### src/rtl/arm_dp_pkg.sv
// Shared types and constants for the ARM data-processing control path:
// FSM encoding, condition codes, ARM opcodes, ALU operation codes and
// the opcode-class helpers used by the sequencer.
package arm_dp_pkg;

  typedef enum logic [1:0] {
    ST_IDLE = 2'd0,
    ST_COND = 2'd1,
    ST_EXEC = 2'd2,
    ST_WB   = 2'd3
  } state_t;

  // Condition field INSTR[31:28]
  localparam logic [3:0] COND_EQ = 4'h0;
  localparam logic [3:0] COND_NE = 4'h1;
  localparam logic [3:0] COND_CS = 4'h2;
  localparam logic [3:0] COND_CC = 4'h3;
  localparam logic [3:0] COND_MI = 4'h4;
  localparam logic [3:0] COND_PL = 4'h5;
  localparam logic [3:0] COND_VS = 4'h6;
  localparam logic [3:0] COND_VC = 4'h7;
  localparam logic [3:0] COND_HI = 4'h8;
  localparam logic [3:0] COND_LS = 4'h9;
  localparam logic [3:0] COND_GE = 4'hA;
  localparam logic [3:0] COND_LT = 4'hB;
  localparam logic [3:0] COND_GT = 4'hC;
  localparam logic [3:0] COND_LE = 4'hD;
  localparam logic [3:0] COND_AL = 4'hE;
  localparam logic [3:0] COND_NV = 4'hF;

  // Data-processing opcode field INSTR[24:21]
  localparam logic [3:0] OPC_AND = 4'h0;
  localparam logic [3:0] OPC_EOR = 4'h1;
  localparam logic [3:0] OPC_SUB = 4'h2;
  localparam logic [3:0] OPC_RSB = 4'h3;
  localparam logic [3:0] OPC_ADD = 4'h4;
  localparam logic [3:0] OPC_ADC = 4'h5;
  localparam logic [3:0] OPC_SBC = 4'h6;
  localparam logic [3:0] OPC_RSC = 4'h7;
  localparam logic [3:0] OPC_TST = 4'h8;
  localparam logic [3:0] OPC_TEQ = 4'h9;
  localparam logic [3:0] OPC_CMP = 4'hA;
  localparam logic [3:0] OPC_CMN = 4'hB;
  localparam logic [3:0] OPC_ORR = 4'hC;
  localparam logic [3:0] OPC_MOV = 4'hD;
  localparam logic [3:0] OPC_BIC = 4'hE;
  localparam logic [3:0] OPC_MVN = 4'hF;

  // ALU operation codes: the ARM opcode zero-extended, except MOV
  localparam logic [4:0] ALU_AND   = 5'b00000;
  localparam logic [4:0] ALU_ADD   = 5'b00100;
  localparam logic [4:0] ALU_CMP   = 5'b01010;
  localparam logic [4:0] ALU_MVN   = 5'b01111;
  localparam logic [4:0] OP_BYPASS = 5'b10000;

  // TST/TEQ/CMP/CMN only set flags; they never write the register file
  function automatic logic is_compare(input logic [3:0] opc);
    return (opc[3:2] == 2'b10);
  endfunction

  function automatic logic [4:0] alu_op_decode(input logic [3:0] opc);
    return (opc == OPC_MOV) ? OP_BYPASS : {1'b0, opc};
  endfunction

endpackage

### src/rtl/arm_cond_check.sv
// Combinational ARM condition-code evaluator; shared with the branch unit.
module arm_cond_check
  import arm_dp_pkg::*;
(
  input  logic [3:0] cond,
  input  logic [3:0] nzcv,
  output logic       pass
);

  logic n, z, c, v;
  assign n = nzcv[3];
  assign z = nzcv[2];
  assign c = nzcv[1];
  assign v = nzcv[0];

  // Select the predicate named by the condition field
  always_comb begin
    pass = 1'b0;
    unique case (cond)
      COND_EQ: pass = z;
      COND_NE: pass = ~z;
      COND_CS: pass = c;
      COND_CC: pass = ~c;
      COND_MI: pass = n;
      COND_PL: pass = ~n;
      COND_VS: pass = v;
      COND_VC: pass = ~v;
      COND_HI: pass = c & ~z;
      COND_LS: pass = ~c | z;
      COND_GE: pass = (n == v);
      COND_LT: pass = (n != v);
      COND_GT: pass = ~z & (n == v);
      COND_LE: pass = z | (n != v);
      COND_AL: pass = 1'b1;
      COND_NV: pass = 1'b0;
      default: pass = 1'b0;
    endcase
  end

endmodule

### src/rtl/arm_dp_sequencer.sv
// Multi-cycle sequencer for ARM data-processing instructions. Latches one
// instruction per handshake, evaluates its condition against the NZCV
// status register, then drives the ALU through EXEC and WB and updates the
// status register on flag-setting operations.
//
// Handshake: an instruction transfers on a rising edge where instr_valid
// and instr_ready are both high. instr_ready is high only in IDLE and does
// not depend on instr_valid; a valid held while busy is not consumed.
module arm_dp_sequencer
  import arm_dp_pkg::*;
(
  input  logic        clk,
  input  logic        rst_n,
  input  logic [31:0] instr,
  input  logic        instr_valid,
  output logic        instr_ready,
  output logic [4:0]  alu_op,
  output logic        alu_s,
  output logic        alu_out_en,
  output logic [3:0]  flags,
  input  logic [3:0]  flags_in,
  output logic [3:0]  rn_addr,
  output logic [3:0]  rd_addr,
  output logic [3:0]  rm_addr,
  output logic        op2_imm,
  output logic [11:0] shifter_op,
  output logic        rf_we,
  output logic        done,
  output logic        skipped,
  output logic        undef,
  output state_t      dbg_state
);

  state_t      state, state_nxt;
  logic [31:0] ir;
  logic        accept;
  logic        cond_pass;
  logic        ir_undef;
  logic        ir_compare;
  logic        ir_writes;

  assign accept     = instr_valid & instr_ready;
  assign ir_undef   = (ir[27:26] != 2'b00);
  assign ir_compare = is_compare(ir[24:21]);
  assign ir_writes  = ~ir_compare;

  // Datapath-facing fields come straight from the instruction register so
  // they stay stable from COND until the next accept
  assign alu_op     = alu_op_decode(ir[24:21]);
  assign alu_s      = ir_compare | ir[20];
  assign rn_addr    = ir[19:16];
  assign rd_addr    = ir[15:12];
  assign rm_addr    = ir[3:0];
  assign op2_imm    = ir[25];
  assign shifter_op = ir[11:0];
  assign dbg_state  = state;

  arm_cond_check u_cond_check (
    .cond (ir[31:28]),
    .nzcv (flags),
    .pass (cond_pass)
  );

  // Instruction register: captures the word on an accepted handshake
  always_ff @(posedge clk or negedge rst_n) begin
    if (!rst_n) begin
      ir <= '0;
    end else if (accept) begin
      ir <= instr;
    end
  end

  // Status register: updated when leaving WB on flag-setting operations
  always_ff @(posedge clk or negedge rst_n) begin
    if (!rst_n) begin
      flags <= '0;
    end else if ((state == ST_WB) && alu_s) begin
      flags <= flags_in;
    end
  end

  // FSM state register
  always_ff @(posedge clk or negedge rst_n) begin
    if (!rst_n) begin
      state <= ST_IDLE;
    end else begin
      state <= state_nxt;
    end
  end

  // Next-state and strobe decode
  always_comb begin
    state_nxt   = state;
    instr_ready = 1'b0;
    alu_out_en  = 1'b0;
    rf_we       = 1'b0;
    done        = 1'b0;
    skipped     = 1'b0;
    undef       = 1'b0;
    unique case (state)
      ST_IDLE: begin
        instr_ready = 1'b1;
        if (accept) state_nxt = ST_COND;
      end
      ST_COND: begin
        // An undefined encoding is reported as UNDEF even if its
        // condition would also have failed
        if (ir_undef || !cond_pass) begin
          done      = 1'b1;
          undef     = ir_undef;
          skipped   = ~ir_undef;
          state_nxt = ST_IDLE;
        end else begin
          state_nxt = ST_EXEC;
        end
      end
      ST_EXEC: begin
        alu_out_en = ir_writes;
        state_nxt  = ST_WB;
      end
      ST_WB: begin
        alu_out_en = ir_writes;
        rf_we      = ir_writes;
        done       = 1'b1;
        state_nxt  = ST_IDLE;
      end
      default: state_nxt = ST_IDLE;
    endcase
  end

endmodule

### config.mk
export PLATFORM = ihp-sg13g2
export DESIGN_NAME = arm_dp_sequencer
export DESIGN_NICKNAME = d
export VERILOG_FILES = /design/src/rtl/arm_dp_pkg.sv /design/src/rtl/arm_cond_check.sv /design/src/rtl/arm_dp_sequencer.sv
export SDC_FILE = /design/constraint.sdc
export NUM_CORES = 1
export LEC_CHECK = 0
export BUFFER_PORTS_ARGS = -buffer_cell sg13g2_buf_2
export CAP_MARGIN = 40
export CORE_ASPECT_RATIO = 1.5
export CORE_MARGIN = 30
export CORE_UTILIZATION = 45
export CTS_CLUSTER_SIZE = 4
export DETAILED_ROUTE_END_ITERATION = 8
export GPL_ROUTABILITY_DRIVEN = 0
export HOLD_SLACK_MARGIN = 0.15
export PLACE_DENSITY = 0.76
export SLEW_MARGIN = 10
export SYNTH_ARGS = -nofsm -noshare
export SYNTH_HDL_FRONTEND = slang
export SYNTH_SLANG_ARGS = --single-unit
### constraint.sdc
create_clock -name clk -period 1.2 [get_ports clk]
set_clock_uncertainty 0.15 [all_clocks]
set_input_delay 0.18 -clock clk [delete_from_list [all_inputs] [get_ports clk]]
set_output_delay 0.18 -clock clk [all_outputs]
set_load 0.02 [all_outputs]
==> summary.md, run 1 <==
| Metric | Value |
|---|---|
| Syn-to-layout area delta | `52.76%` |
| GR peak layer | `Metal2` |
| Mean Syn Cell Area | `21.10 um2` |
| Root Buffer | `buf_4` |
| Register share of total power | `47.5%` |
| Die area | `21230 um2` |
| Pleak | `175.4 nW` |
| Vias | `1493` |
| Placed Instances | `240` |
| Crit end category | `primary output` |
| Cell internal pwr | `4.234 mW` |
| Number of global-route vias before repair | `1631` |
| # rows | `27` |
| Syn_nets | `193` |
| Max_cap viols | `0` |
| PnR worst setup slack | `-0.3964 ns` |
| VDD IR-drop max | `11.32 mV` |
| Cell variety after synth | `23` |
| Vias per inst | `5.010` |
| Sw frac | `29.56%` |
| Largest net degree at the start of global routing | `9` |
| Final min period | `1.596 ns` |
| Clock Power Share | `10.1%` |
| First-pass GRT wire length | `12820 um` |
| Clock transition at path regs | `0.04 ns` |
| Ports | `82` |
| Psw | `1.777 mW` |
| # diodes | `0` |
| Critical path class | `reg -> out` |
| GRT Total Usage | `5.826%` |
| Worst path max stage delay | `0.20 ns` |
| Worst EP arrival | `1.27 ns` |
| CP cell instances | `xor2_1 > mux2_1 > nand3b_1 > nand4_1 > a21o_1 > a21oi_2 > buf_8` |
| Multi-input logic area | `1150 um2` |
| Worst path slowest cell | `dfrbpq_2` |
| #FFs+latches synth | `38` |
| Sequential cell area | `1876 um2` |
| Core footprint | `7054 um2` |
| Depth of the CTS H-tree | `3` |
| CTS sink count | `38` |
| Final hold violations | `0` |
| Power share of the combinational group | `42.4%` |
| Final ANT Viol Nets | `0` |
| GRT Metal2 Usage | `15.63%` |
| Initial core utilization | `46.06%` |
| Clk Latency, worst-skew pair | `0.22 ns` |
| Cell Area, Placed | `4028 um2` |
| Metal3 GRT Util | `8.449%` |
| Share of cells above drive strength 1 | `39.93%` |
| CP required | `0.87 ns` |
| Final Max Slew Viols | `0` |
| DRC | `0` |
| Final Instance Count excl. Fillers | `298` |
| Layout Nets | `332` |
| Max Clock Freq | `0.6264 GHz` |
| Cells after Synth | `154` |
| DRT Pass-1 Iters | `4` |
| Post-synthesis sequential area ratio | `57.29%` |
| Worst min-delay path category | `reg -> reg` |
| Status | `finished with violations` |
| Metal4 Usage GRT | `0%` |
| CTS tree | `done` |
| Failing checks | `negative setup slack` |
| Initial DRC Count | `49` |
| WL final | `8752 um` |
| Grt total ovfl | `0` |
| RSZ-0062 raised after global routing | `true` |
| Fill count | `326` |
| Final setup viols | `3` |
| CTS buffer count | `9` |
| Clock buffer depth | `2` |
| Post-Syn Area | `3250 um2` |
| Final period util | `133.0%` |
| Worst Setup Start Kind | `flip-flop` |
| Die Ht | `164.1 um` |
| Die X | `129.4 um` |
| Port bufs | `81` |
| Worst Tran Pin Value | `0.2211 ns` |
| Synth warnings | `1` |
| Area leader, netlist | `dfrbpq_1` |
| CP Max Fanout | `3` |
| Fin area | `4964 um2` |
| Max-fanout violation count | `0` |
| Relative slew slack | `91.18%` |
| Tapcell Cnt | `0` |
| WL/cell | `29.37 um` |
| Area fraction of the dominant cell type after synthesis | `57.29%` |
| Pwr Density | `1211 nW/um2` |
| Top post-synthesis cells by area | `dfrbpq_1 57%, mux2_1 20%, buf_1 5.6%, mux2_2 2.5%, nor2_1 2.0%` |
| Detailed Place HPWL | `6549 um` |
| Initial antenna violation count | `0` |
==> registers in the layout (all words and copies together), names as in the netlist <==
signal,count
flags,4
ir,32
dbg_state,2
==> synth_stat cells, drive strengths merged <==
library cell	n
mux2	40
dfrbpq	38
buf	29
nor2	9
and2	5
inv	4
nand2	4
nand2b	4
nor3	4
nor2b	3
a21oi	2
a22oi	2
nand4	2
o21ai	2
xor2	2
a21o	1
nand3	1
nand3b	1
or3	1
==> layout by cell type (no fill, tap or decap) <==
cell / n
buf_2: 83
xor2_1: 2
nand2b_1: 4
dfrbpq_2: 8
buf_8: 4
inv_1: 5
mux2_2: 4
or3_1: 1
nor2_2: 3
nand4_1: 2
a21oi_2: 2
mux2_1: 36
and2_1: 5
buf_1: 32
buf_4: 14
nand2_1: 4
a21o_1: 1
o21ai_1: 2
nor2_1: 6
nor2b_1: 3
a22oi_1: 2
nand3b_1: 1
nor3_1: 4
inv_2: 1
dlygate4sd3_1: 38
dfrbpq_1: 30
nand3_1: 1
==> routing by layer <==
layer / part of all wire, % / routed length, um
Metal4: 1.6 / 140
Metal3: 41 / 3563
Metal2: 58 / 5047
Metal5: 0 / 0
==> kinds of logic (layout without fill, tap and decap cells) <==
kind of cell	after synthesis	in the layout	synth area share (%)
AOI/OAI and AO/OA	7	7	2.343
xor gates and xnor gates	2	2	0.8934
buffers and inverters	33	177	7.817
DFF	38	38	57.29
muxes	40	40	22.56
and+or+nand+nor	34	34	9.101
==> power groups by stage <==
stage	Clock [mW]	Combinational, mW	Sequential (mW)
2_1_floorplan	0	1.47	2.84
3_3_place_gp	0	2.25	2.84
3_5_place_dp	0	2.28	2.86
4_1_cts	0.621	2.49	2.85
5_1_grt	0.670	2.75	2.92
6_report	0.607	2.55	2.86
==> cell type report <==
| type | instances | area share [%] |
|---|---|---|
| multi-input combinational | 83 | 23.17 |
| clock buffer | 14 | 3.363 |
| inverter | 4 | 0.4751 |
| sequential | 38 | 37.79 |
| clock inverter | 2 | 0.2193 |
| timing repair buffer | 157 | 34.98 |
==> stage by stage <==
stage / setup TNS, ns / setup WS (ns) / hold slack, ns / power, mW / util, %
floorplan: -0.06574 / -0.04139 / 0.1270 / 4.306 / -
global placement: -0.1585 / -0.09137 / 0.1587 / 5.088 / 57.10
detailed placement: -0.2208 / -0.1231 / 0.1608 / 5.137 / 57.10
CTS: -0.8825 / -0.3414 / 0.1719 / 5.967 / 69.47
global route: -1.004 / -0.4545 / 0.1814 / 6.345 / 70.37
finish: -0.8360 / -0.3964 / 0.1673 / 6.012 / 70.37
==> worst paths after layout <==
check | startpoint | end | slack, ns | cells past startpoint
max reg2reg | flags[3] | dbg_state[1] | -0.07 | 7
max in group asynchronous | rst_n | ir[25] | 0.19 | 4
max | flags[3] | done | -0.40 | 7
min reg2reg | ir[20] | ir[20] | 0.17 | 1
min | ir[20] | ir[20] | 0.17 | 1
min in group asynchronous | rst_n | ir[13] | 0.40 | 2
==> critical path: cells and delay by family (launching register included) <==
| kind | cells | cell delay, ns |
|---|---|---|
| AO/OA/AOI/OAI | 2 | 0.26 |
| XOR/XNOR | 1 | 0.15 |
| buffers and inverters | 1 | 0.09 |
| flip-flops | 1 | 0.20 |
| multiplexers | 1 | 0.13 |
| AND/OR/NAND/NOR | 2 | 0.21 |
==> what timing repair did <==
action                                  in CTS  in global routing
gates resized for setup                      7                 15
endpoints found under the setup margin       7                 29
setup buffers                               10                  2
hold endpoints to repair                    41                  0
pin swaps                                    6                  6
cloned                                       0                  0
hold buffers                                38                  0
Note: power is estimated with default switching activity, not from simulation.
==> inputs of run 2 (changes only) <==
- CTS_BUF_LIST: not set -> sg13g2_buf_8
==> run 2 against run 1 <==
The flow still finishes with violations (negative setup slack). Final area hardly changed. Via count rose by 1.9%. Flip-flop and latch count unchanged. Non-clock buffer count did not move. Worst hold slack worse by 0.0028 ns. Register-to-register slack better by 0.04 ns. Combinational power down 4%. Worst setup slack gained 0.080 ns. First-iteration DRC count increased by 65%. Sequential power barely moved. Critical endpoint unchanged. Largest power group unchanged.
==> summary.md, run 2 (synthesis gave the netlist of run 1 again) <==
| Metric | Value |
|---|---|
| Total power | `6.210 mW (was 6.012 mW)` |
| Depth of the CTS H-tree | `3 (unchanged)` |
| Share of cells above drive strength 1 | `38.26% (was 39.93%)` |
| CTS tree | `done (unchanged)` |
| Crit end category | `primary output (unchanged)` |
| Worst min-delay path category | `reg -> reg (unchanged)` |
| Final Instance Count excl. Fillers | `298 (unchanged)` |
| Clock transition at path regs | `0.03 ns (was 0.04 ns)` |
| Most frequent cells in the layout | `87 x buf_2, 38 x dlygate4sd3_1, 36 x mux2_1 (was 83 x buf_2, 38 x dlygate4sd3_1, 36 x mux2_1)` |
| GRT Total Usage | `5.777% (was 5.826%)` |
| CP required | `0.87 ns (about the same)` |
| Largest net degree at the start of global routing | `9 (unchanged)` |
| Max Clock Freq | `0.6595 GHz (was 0.6264 GHz)` |
| WL final | `8696 um (was 8752 um)` |
| Relative slew slack | `91.27% (was 91.18%)` |
| Clock buffer depth | `2 (unchanged)` |
| # diodes | `0 (unchanged)` |
| Pleak | `178.1 nW (was 175.4 nW)` |
| RSZ-0062 raised after global routing | `true (unchanged)` |
| Syn-to-layout area delta | `52.88% (was 52.76%)` |
| Core footprint | `7054 um2 (unchanged)` |
| Final Max Slew Viols | `0 (unchanged)` |
| Final min period | `1.516 ns (was 1.596 ns)` |
| DRC | `0 (unchanged)` |
| CTS sink count | `38 (unchanged)` |
| Placed Instances | `240 (unchanged)` |
| Tapcell Cnt | `0 (unchanged)` |
| Die X | `129.4 um (unchanged)` |
| Status | `finished with violations (unchanged)` |
| Final hold violations | `0 (unchanged)` |
| Layout Nets | `332 (unchanged)` |
| Initial antenna violation count | `0 (unchanged)` |
| Die Ht | `164.1 um (unchanged)` |
| Largest Register | `ir (unchanged)` |
| Detailed Place HPWL | `6549 um (unchanged)` |
| Commonest non-fill, non-tap cell in the layout | `buf_2 (unchanged)` |
| Final setup viols | `3 (unchanged)` |
| Max_cap viols | `0 (unchanged)` |
| Worst Setup Start Kind | `flip-flop (unchanged)` |
| Die area | `21230 um2 (unchanged)` |
| Initial core utilization | `46.06% (unchanged)` |
| Vias per inst | `5.107 (was 5.010)` |
| VDD IR-drop max | `13.86 mV (was 11.32 mV)` |
| Final ANT Viol Nets | `0 (unchanged)` |
| First-pass GRT wire length | `12790 um (was 12820 um)` |
| Max-fanout violation count | `0 (unchanged)` |
| Critical path class | `reg -> out (unchanged)` |
| CTS buffer count | `9 (unchanged)` |
| Fill count | `314 (was 326)` |
| Pre-CTS setup slack | `-0.1231 ns (unchanged)` |
| Worst EP arrival | `1.19 ns (was 1.27 ns)` |
| Failing checks | `negative setup slack (unchanged)` |
| Final period util | `126.4% (was 133.0%)` |
| Util after Layout | `70.42% (was 70.37%)` |
| PnR worst setup slack | `-0.3164 ns (was -0.3964 ns)` |
| CP Max Fanout | `4 (was 3)` |
| Multi-input logic area | `1150 um2 (unchanged)` |
| Worst Tran Pin Value | `0.2189 ns (was 0.2211 ns)` |
| Port bufs | `81 (unchanged)` |
| Ports | `82 (unchanged)` |
| Sequential cell area | `1872 um2 (was 1876 um2)` |
| DRT Pass-1 Iters | `4 (unchanged)` |
| Fin area | `4968 um2 (was 4964 um2)` |
| Root Buffer | `buf_8 (was buf_4)` |
| Initial DRC Count | `81 (was 49)` |
| Setup TNS | `-0.6345 ns (was -0.8360 ns)` |
| Clk Latency, worst-skew pair | `0.16 ns (was 0.22 ns)` |
| Grt total ovfl | `0 (unchanged)` |
| # rows | `27 (unchanged)` |
| Pwr Density | `1250 nW/um2 (was 1211 nW/um2)` |
| Number of global-route vias before repair | `1637 (was 1631)` |
| Hold_ws | `0.1645 ns (was 0.1673 ns)` |
| Max FFs per register | `32 (unchanged)` |
| WL/cell | `29.18 um (was 29.37 um)` |
| Vias | `1522 (was 1493)` |
| Cell Area, Placed | `4028 um2 (unchanged)` |
## run 2: changes by cell type in the layout (fill, tap and decap cells not counted), sizes merged
cell,delta
buf,-5
inv,+5
## run 2: final timing paths
path / start / endpoint / slack (ns) / cells after the start
setup / recovery: flags[0] / done / -0.32 / 7
hold / removal: ir[15] / ir[15] / 0.16 / 1
setup reg to reg: flags[3] / dbg_state[1] / -0.03 / 7
hold reg to reg: ir[15] / ir[15] / 0.16 / 1
max in group asynchronous: rst_n / ir[25] / 0.13 / 4
min in group asynchronous: rst_n / ir[13] / 0.46 / 2
## run 2: worst max-delay path, cell delays in order (launching register included)
cell and delay, ns:
dfrbpq_2 0.19, xor2_1 0.14, mux2_1 0.13, nand3b_1 0.07, nand4_1 0.14, a21o_1 0.17
a21oi_2 0.09, buf_8 0.09
## run 2: metal layers
| metal | up-vias | track usage, % | share of wire (%) | routed length (um) |
|---|---|---|---|---|
| Metal4 | 0 | 0 | 1.0 | 91 |
| Metal5 | - | 0 | 0 | 0 |
| Metal2 | 683 | 15.32 | 57 | 5000 |
| Metal1 | 821 | - | - | - |
| Metal3 | 18 | 8.518 | 41 | 3603 |
## run 2: area by class of cell
type                       count  area share [%]
clock buffer                   9           4.273
clock inverter                 7          0.7670
inverter                       4          0.4383
multi-input combinational     83           23.16
sequential                    38           37.69
timing repair buffer         157           33.67
## run 2: power by group
group | switching [mW] | total (mW) | internal (mW)
Clock | 0.327 | 0.895 | 0.568
Combinational | 1.18 | 2.45 | 1.28
Sequential | 0.301 | 2.86 | 2.56
## run 2: timing repair
| action | 4_1_cts | 5_1_grt |
|---|---|---|
| endpoints found under the setup margin | 3 | 8 |
| pin swaps | 5 | 5 |
| gates resized for setup | 6 | 3 |
| hold buffers | 38 | 0 |
| setup buffers | 9 | 3 |
| endpoints found under the hold margin | 39 | 0 |
==> inputs of run 3 (changes only) <==
- CELL_PAD_IN_SITES_DETAIL_PLACEMENT: not set -> 1
- CELL_PAD_IN_SITES_GLOBAL_PLACEMENT: not set -> 2
- CORE_UTILIZATION: 45 -> 33
- PLACE_DENSITY: 0.76 -> not set
- PLACE_DENSITY_LB_ADDON: not set -> 0.1
==> run 3 against run 2 <==
The run still ends with negative setup slack unresolved. First-iteration DRC count shrank 21%. Via count shrank 4.3%. Fmax decreased by 2.5%. Die area rose by 21%. Non-clock buffer count down 5. Worst setup slack got worse by 0.039 ns.
==> summary.md, run 3 (synthesis gave the netlist of run 1 again) <==
| Metric | Value |
|---|---|
| Status | `finished with violations (unchanged)` |
| Failing checks | `negative setup slack (unchanged)` |
| Max_cap viols | `0 (unchanged)` |
| Commonest non-fill, non-tap cell in the layout | `buf_2 (unchanged)` |
| Tapcell Cnt | `0 (unchanged)` |
| WL final | `9028 um (was 8696 um)` |
| Critical path class | `reg -> out (unchanged)` |
| Die area | `25600 um2 (was 21230 um2)` |
| Placed Instances | `236 (was 240)` |
| Metal2 WL | `5743 um (was 5000 um)` |
| Depth of the CTS H-tree | `3 (unchanged)` |
| Final hold violations | `0 (unchanged)` |
| Core footprint | `9754 um2 (was 7054 um2)` |
| Most frequent cells in the layout | `88 x buf_2, 38 x dlygate4sd3_1, 36 x mux2_1 (was 87 x buf_2, 38 x dlygate4sd3_1, 36 x mux2_1)` |
| GRT Metal2 Usage | `13.87% (was 15.32%)` |
| Clk Latency, worst-skew pair | `0.17 ns (was 0.16 ns)` |
| CTS sink count | `38 (unchanged)` |
| Clock transition at path regs | `0.03 ns (about the same)` |
| Initial core utilization | `33.31% (was 46.06%)` |
| CP cell instances | `xor2_1 > mux2_1 > nand3b_1 > nand4_1 > a21o_1 > a21oi_2 > buf_8 (unchanged)` |
| Clock buffer depth | `2 (unchanged)` |
| Instance count on the critical path | `7 (unchanged)` |
| First-pass GRT wire length | `13310 um (was 12790 um)` |
| Ports | `82 (unchanged)` |
| Share of cells above drive strength 1 | `38.91% (was 38.26%)` |
| Max Clock Freq | `0.6427 GHz (was 0.6595 GHz)` |
| Hold_ws | `0.1631 ns (was 0.1645 ns)` |
| Vias | `1456 (was 1522)` |
| Final period util | `129.7% (was 126.4%)` |
| # diodes | `0 (unchanged)` |
| Pwr Density | `1259 nW/um2 (was 1250 nW/um2)` |
| Relative slew slack | `90.76% (was 91.27%)` |
| Root Buffer | `buf_8 (unchanged)` |
| Metal3 routed WL | `3273 um (was 3603 um)` |
| Pleak | `317.7 nW (was 178.1 nW)` |
| Final Instance Count excl. Fillers | `293 (was 298)` |
| Detailed Place HPWL | `7371 um (was 6549 um)` |
| Vias per inst | `4.969 (was 5.107)` |
| Worst path slowest cell | `dfrbpq_2 (unchanged)` |
| Syn-to-layout area delta | `52.04% (was 52.88%)` |
| R2R depth | `7 (unchanged)` |
| Metal3 GRT Util | `6.814% (was 8.518%)` |
| Worst min-delay path category | `reg -> reg (unchanged)` |
| CP Max Fanout | `3 (was 4)` |
| Crit path buffers/inverters | `1 (unchanged)` |
| Largest Register | `ir (unchanged)` |
| Crit end category | `primary output (unchanged)` |
| Hold-critical path depth | `1 (unchanged)` |
| WL/cell | `30.81 um (was 29.18 um)` |
| Fill count | `639 (was 314)` |
| Max FFs per register | `32 (unchanged)` |
| Worst path max stage delay | `0.19 ns (about the same)` |
| Final Max Slew Viols | `0 (unchanged)` |
| Final min period | `1.556 ns (was 1.516 ns)` |
| GRT Total Usage | `4.986% (was 5.777%)` |
| Grt total ovfl | `0 (unchanged)` |
| Die X | `141.0 um (was 129.4 um)` |
| Final setup viols | `2 (was 3)` |
| Initial antenna violation count | `0 (unchanged)` |
| Crit path max-delay family | `compound AO/OA/AOI/OAI gates (unchanged)` |
| VDD IR-drop max | `5.471 mV (was 13.86 mV)` |
| Metal4 WL | `10 um (was 91 um)` |
| CTS tree | `done (unchanged)` |
| Port bufs | `81 (unchanged)` |
| Initial DRC Count | `64 (was 81)` |
| RSZ-0062 raised after global routing | `true (unchanged)` |
| # rows | `32 (was 27)` |
| Metal4 Usage GRT | `0% (unchanged)` |
| Max-fanout violation count | `0 (unchanged)` |
| DRC | `0 (unchanged)` |
| Worst Tran Pin Value | `0.2316 ns (was 0.2189 ns)` |
| Layout Nets | `327 (was 332)` |
| CP required | `0.87 ns (about the same)` |
| Die Ht | `181.5 um (was 164.1 um)` |
| Worst EP arrival | `1.23 ns (was 1.19 ns)` |
| Number of global-route vias before repair | `1653 (was 1637)` |
| PnR worst setup slack | `-0.3558 ns (was -0.3164 ns)` |
| Final ANT Viol Nets | `0 (unchanged)` |
| DRT Pass-1 Iters | `4 (unchanged)` |
| Largest net degree at the start of global routing | `9 (unchanged)` |
| GR peak layer | `Metal2 (unchanged)` |
| Worst Setup Start Kind | `flip-flop (unchanged)` |
| CTS buffer count | `9 (unchanged)` |
-- run 3: through the flow --
step | utilization, % | power, mW | instance area [um2] | setup WS (ns) | setup TNS, ns
6_report | 50.65 | 6.218 | 4941 | -0.3558 | -0.6897
2_1_floorplan | - | 4.306 | 3260 | -0.04139 | -0.06574
3_5_place_dp | 41.00 | 5.186 | 3999 | -0.1812 | -0.3365
3_3_place_gp | 41.00 | 5.103 | 3999 | -0.09818 | -0.1685
5_1_grt | 50.65 | 6.582 | 4941 | -0.4766 | -1.020
4_1_cts | 50.24 | 6.256 | 4901 | -0.3766 | -0.7180
-- run 3: final cells by class --
cell class	instances	area, um2	share of cell area (%)
flip-flops and latches	38	1871	37.86
multi-input cells	83	1150	23.28
inverters	4	21.77	0.4407
clock buffers	9	212.3	4.297
clock inverters	7	38.10	0.7712
repair buffers	152	1647	33.35
-- run 3: path summary, 6_finish.rpt --
kind,start,slack (ns),endpoint
hold / removal,ir[20],0.16,ir[20]
setup reg to reg,flags[0],0.02,dbg_state[1]
max in group asynchronous,rst_n,0.10,ir[0]
setup / recovery,flags[0],-0.36,done
min in group asynchronous,rst_n,0.46,ir[19]
hold reg to reg,ir[20],0.16,ir[20]
-- run 3: routing by layer --
| layer | share of wire, % | vias to the layer above |
|---|---|---|
| Metal5 | 0 | - |
| Metal1 | - | 811 |
| Metal2 | 64 | 639 |
| Metal4 | 0.11 | 0 |
| Metal3 | 36 | 6 |
-- run 3: where the power goes --
part | switching (mW) | internal (mW)
Combinational | 1.18 | 1.27
Sequential | 0.293 | 2.56
Clock | 0.351 | 0.568
Total | 1.83 | 4.39
-- run 3: repair_timing --
action,CTS,global route
setup buffers,1,2
resized for setup,5,4
pin swaps,5,3
setup endpoints to repair,4,7
gates cloned,0,0
hold endpoints to repair,41,0
hold buffers,38,0
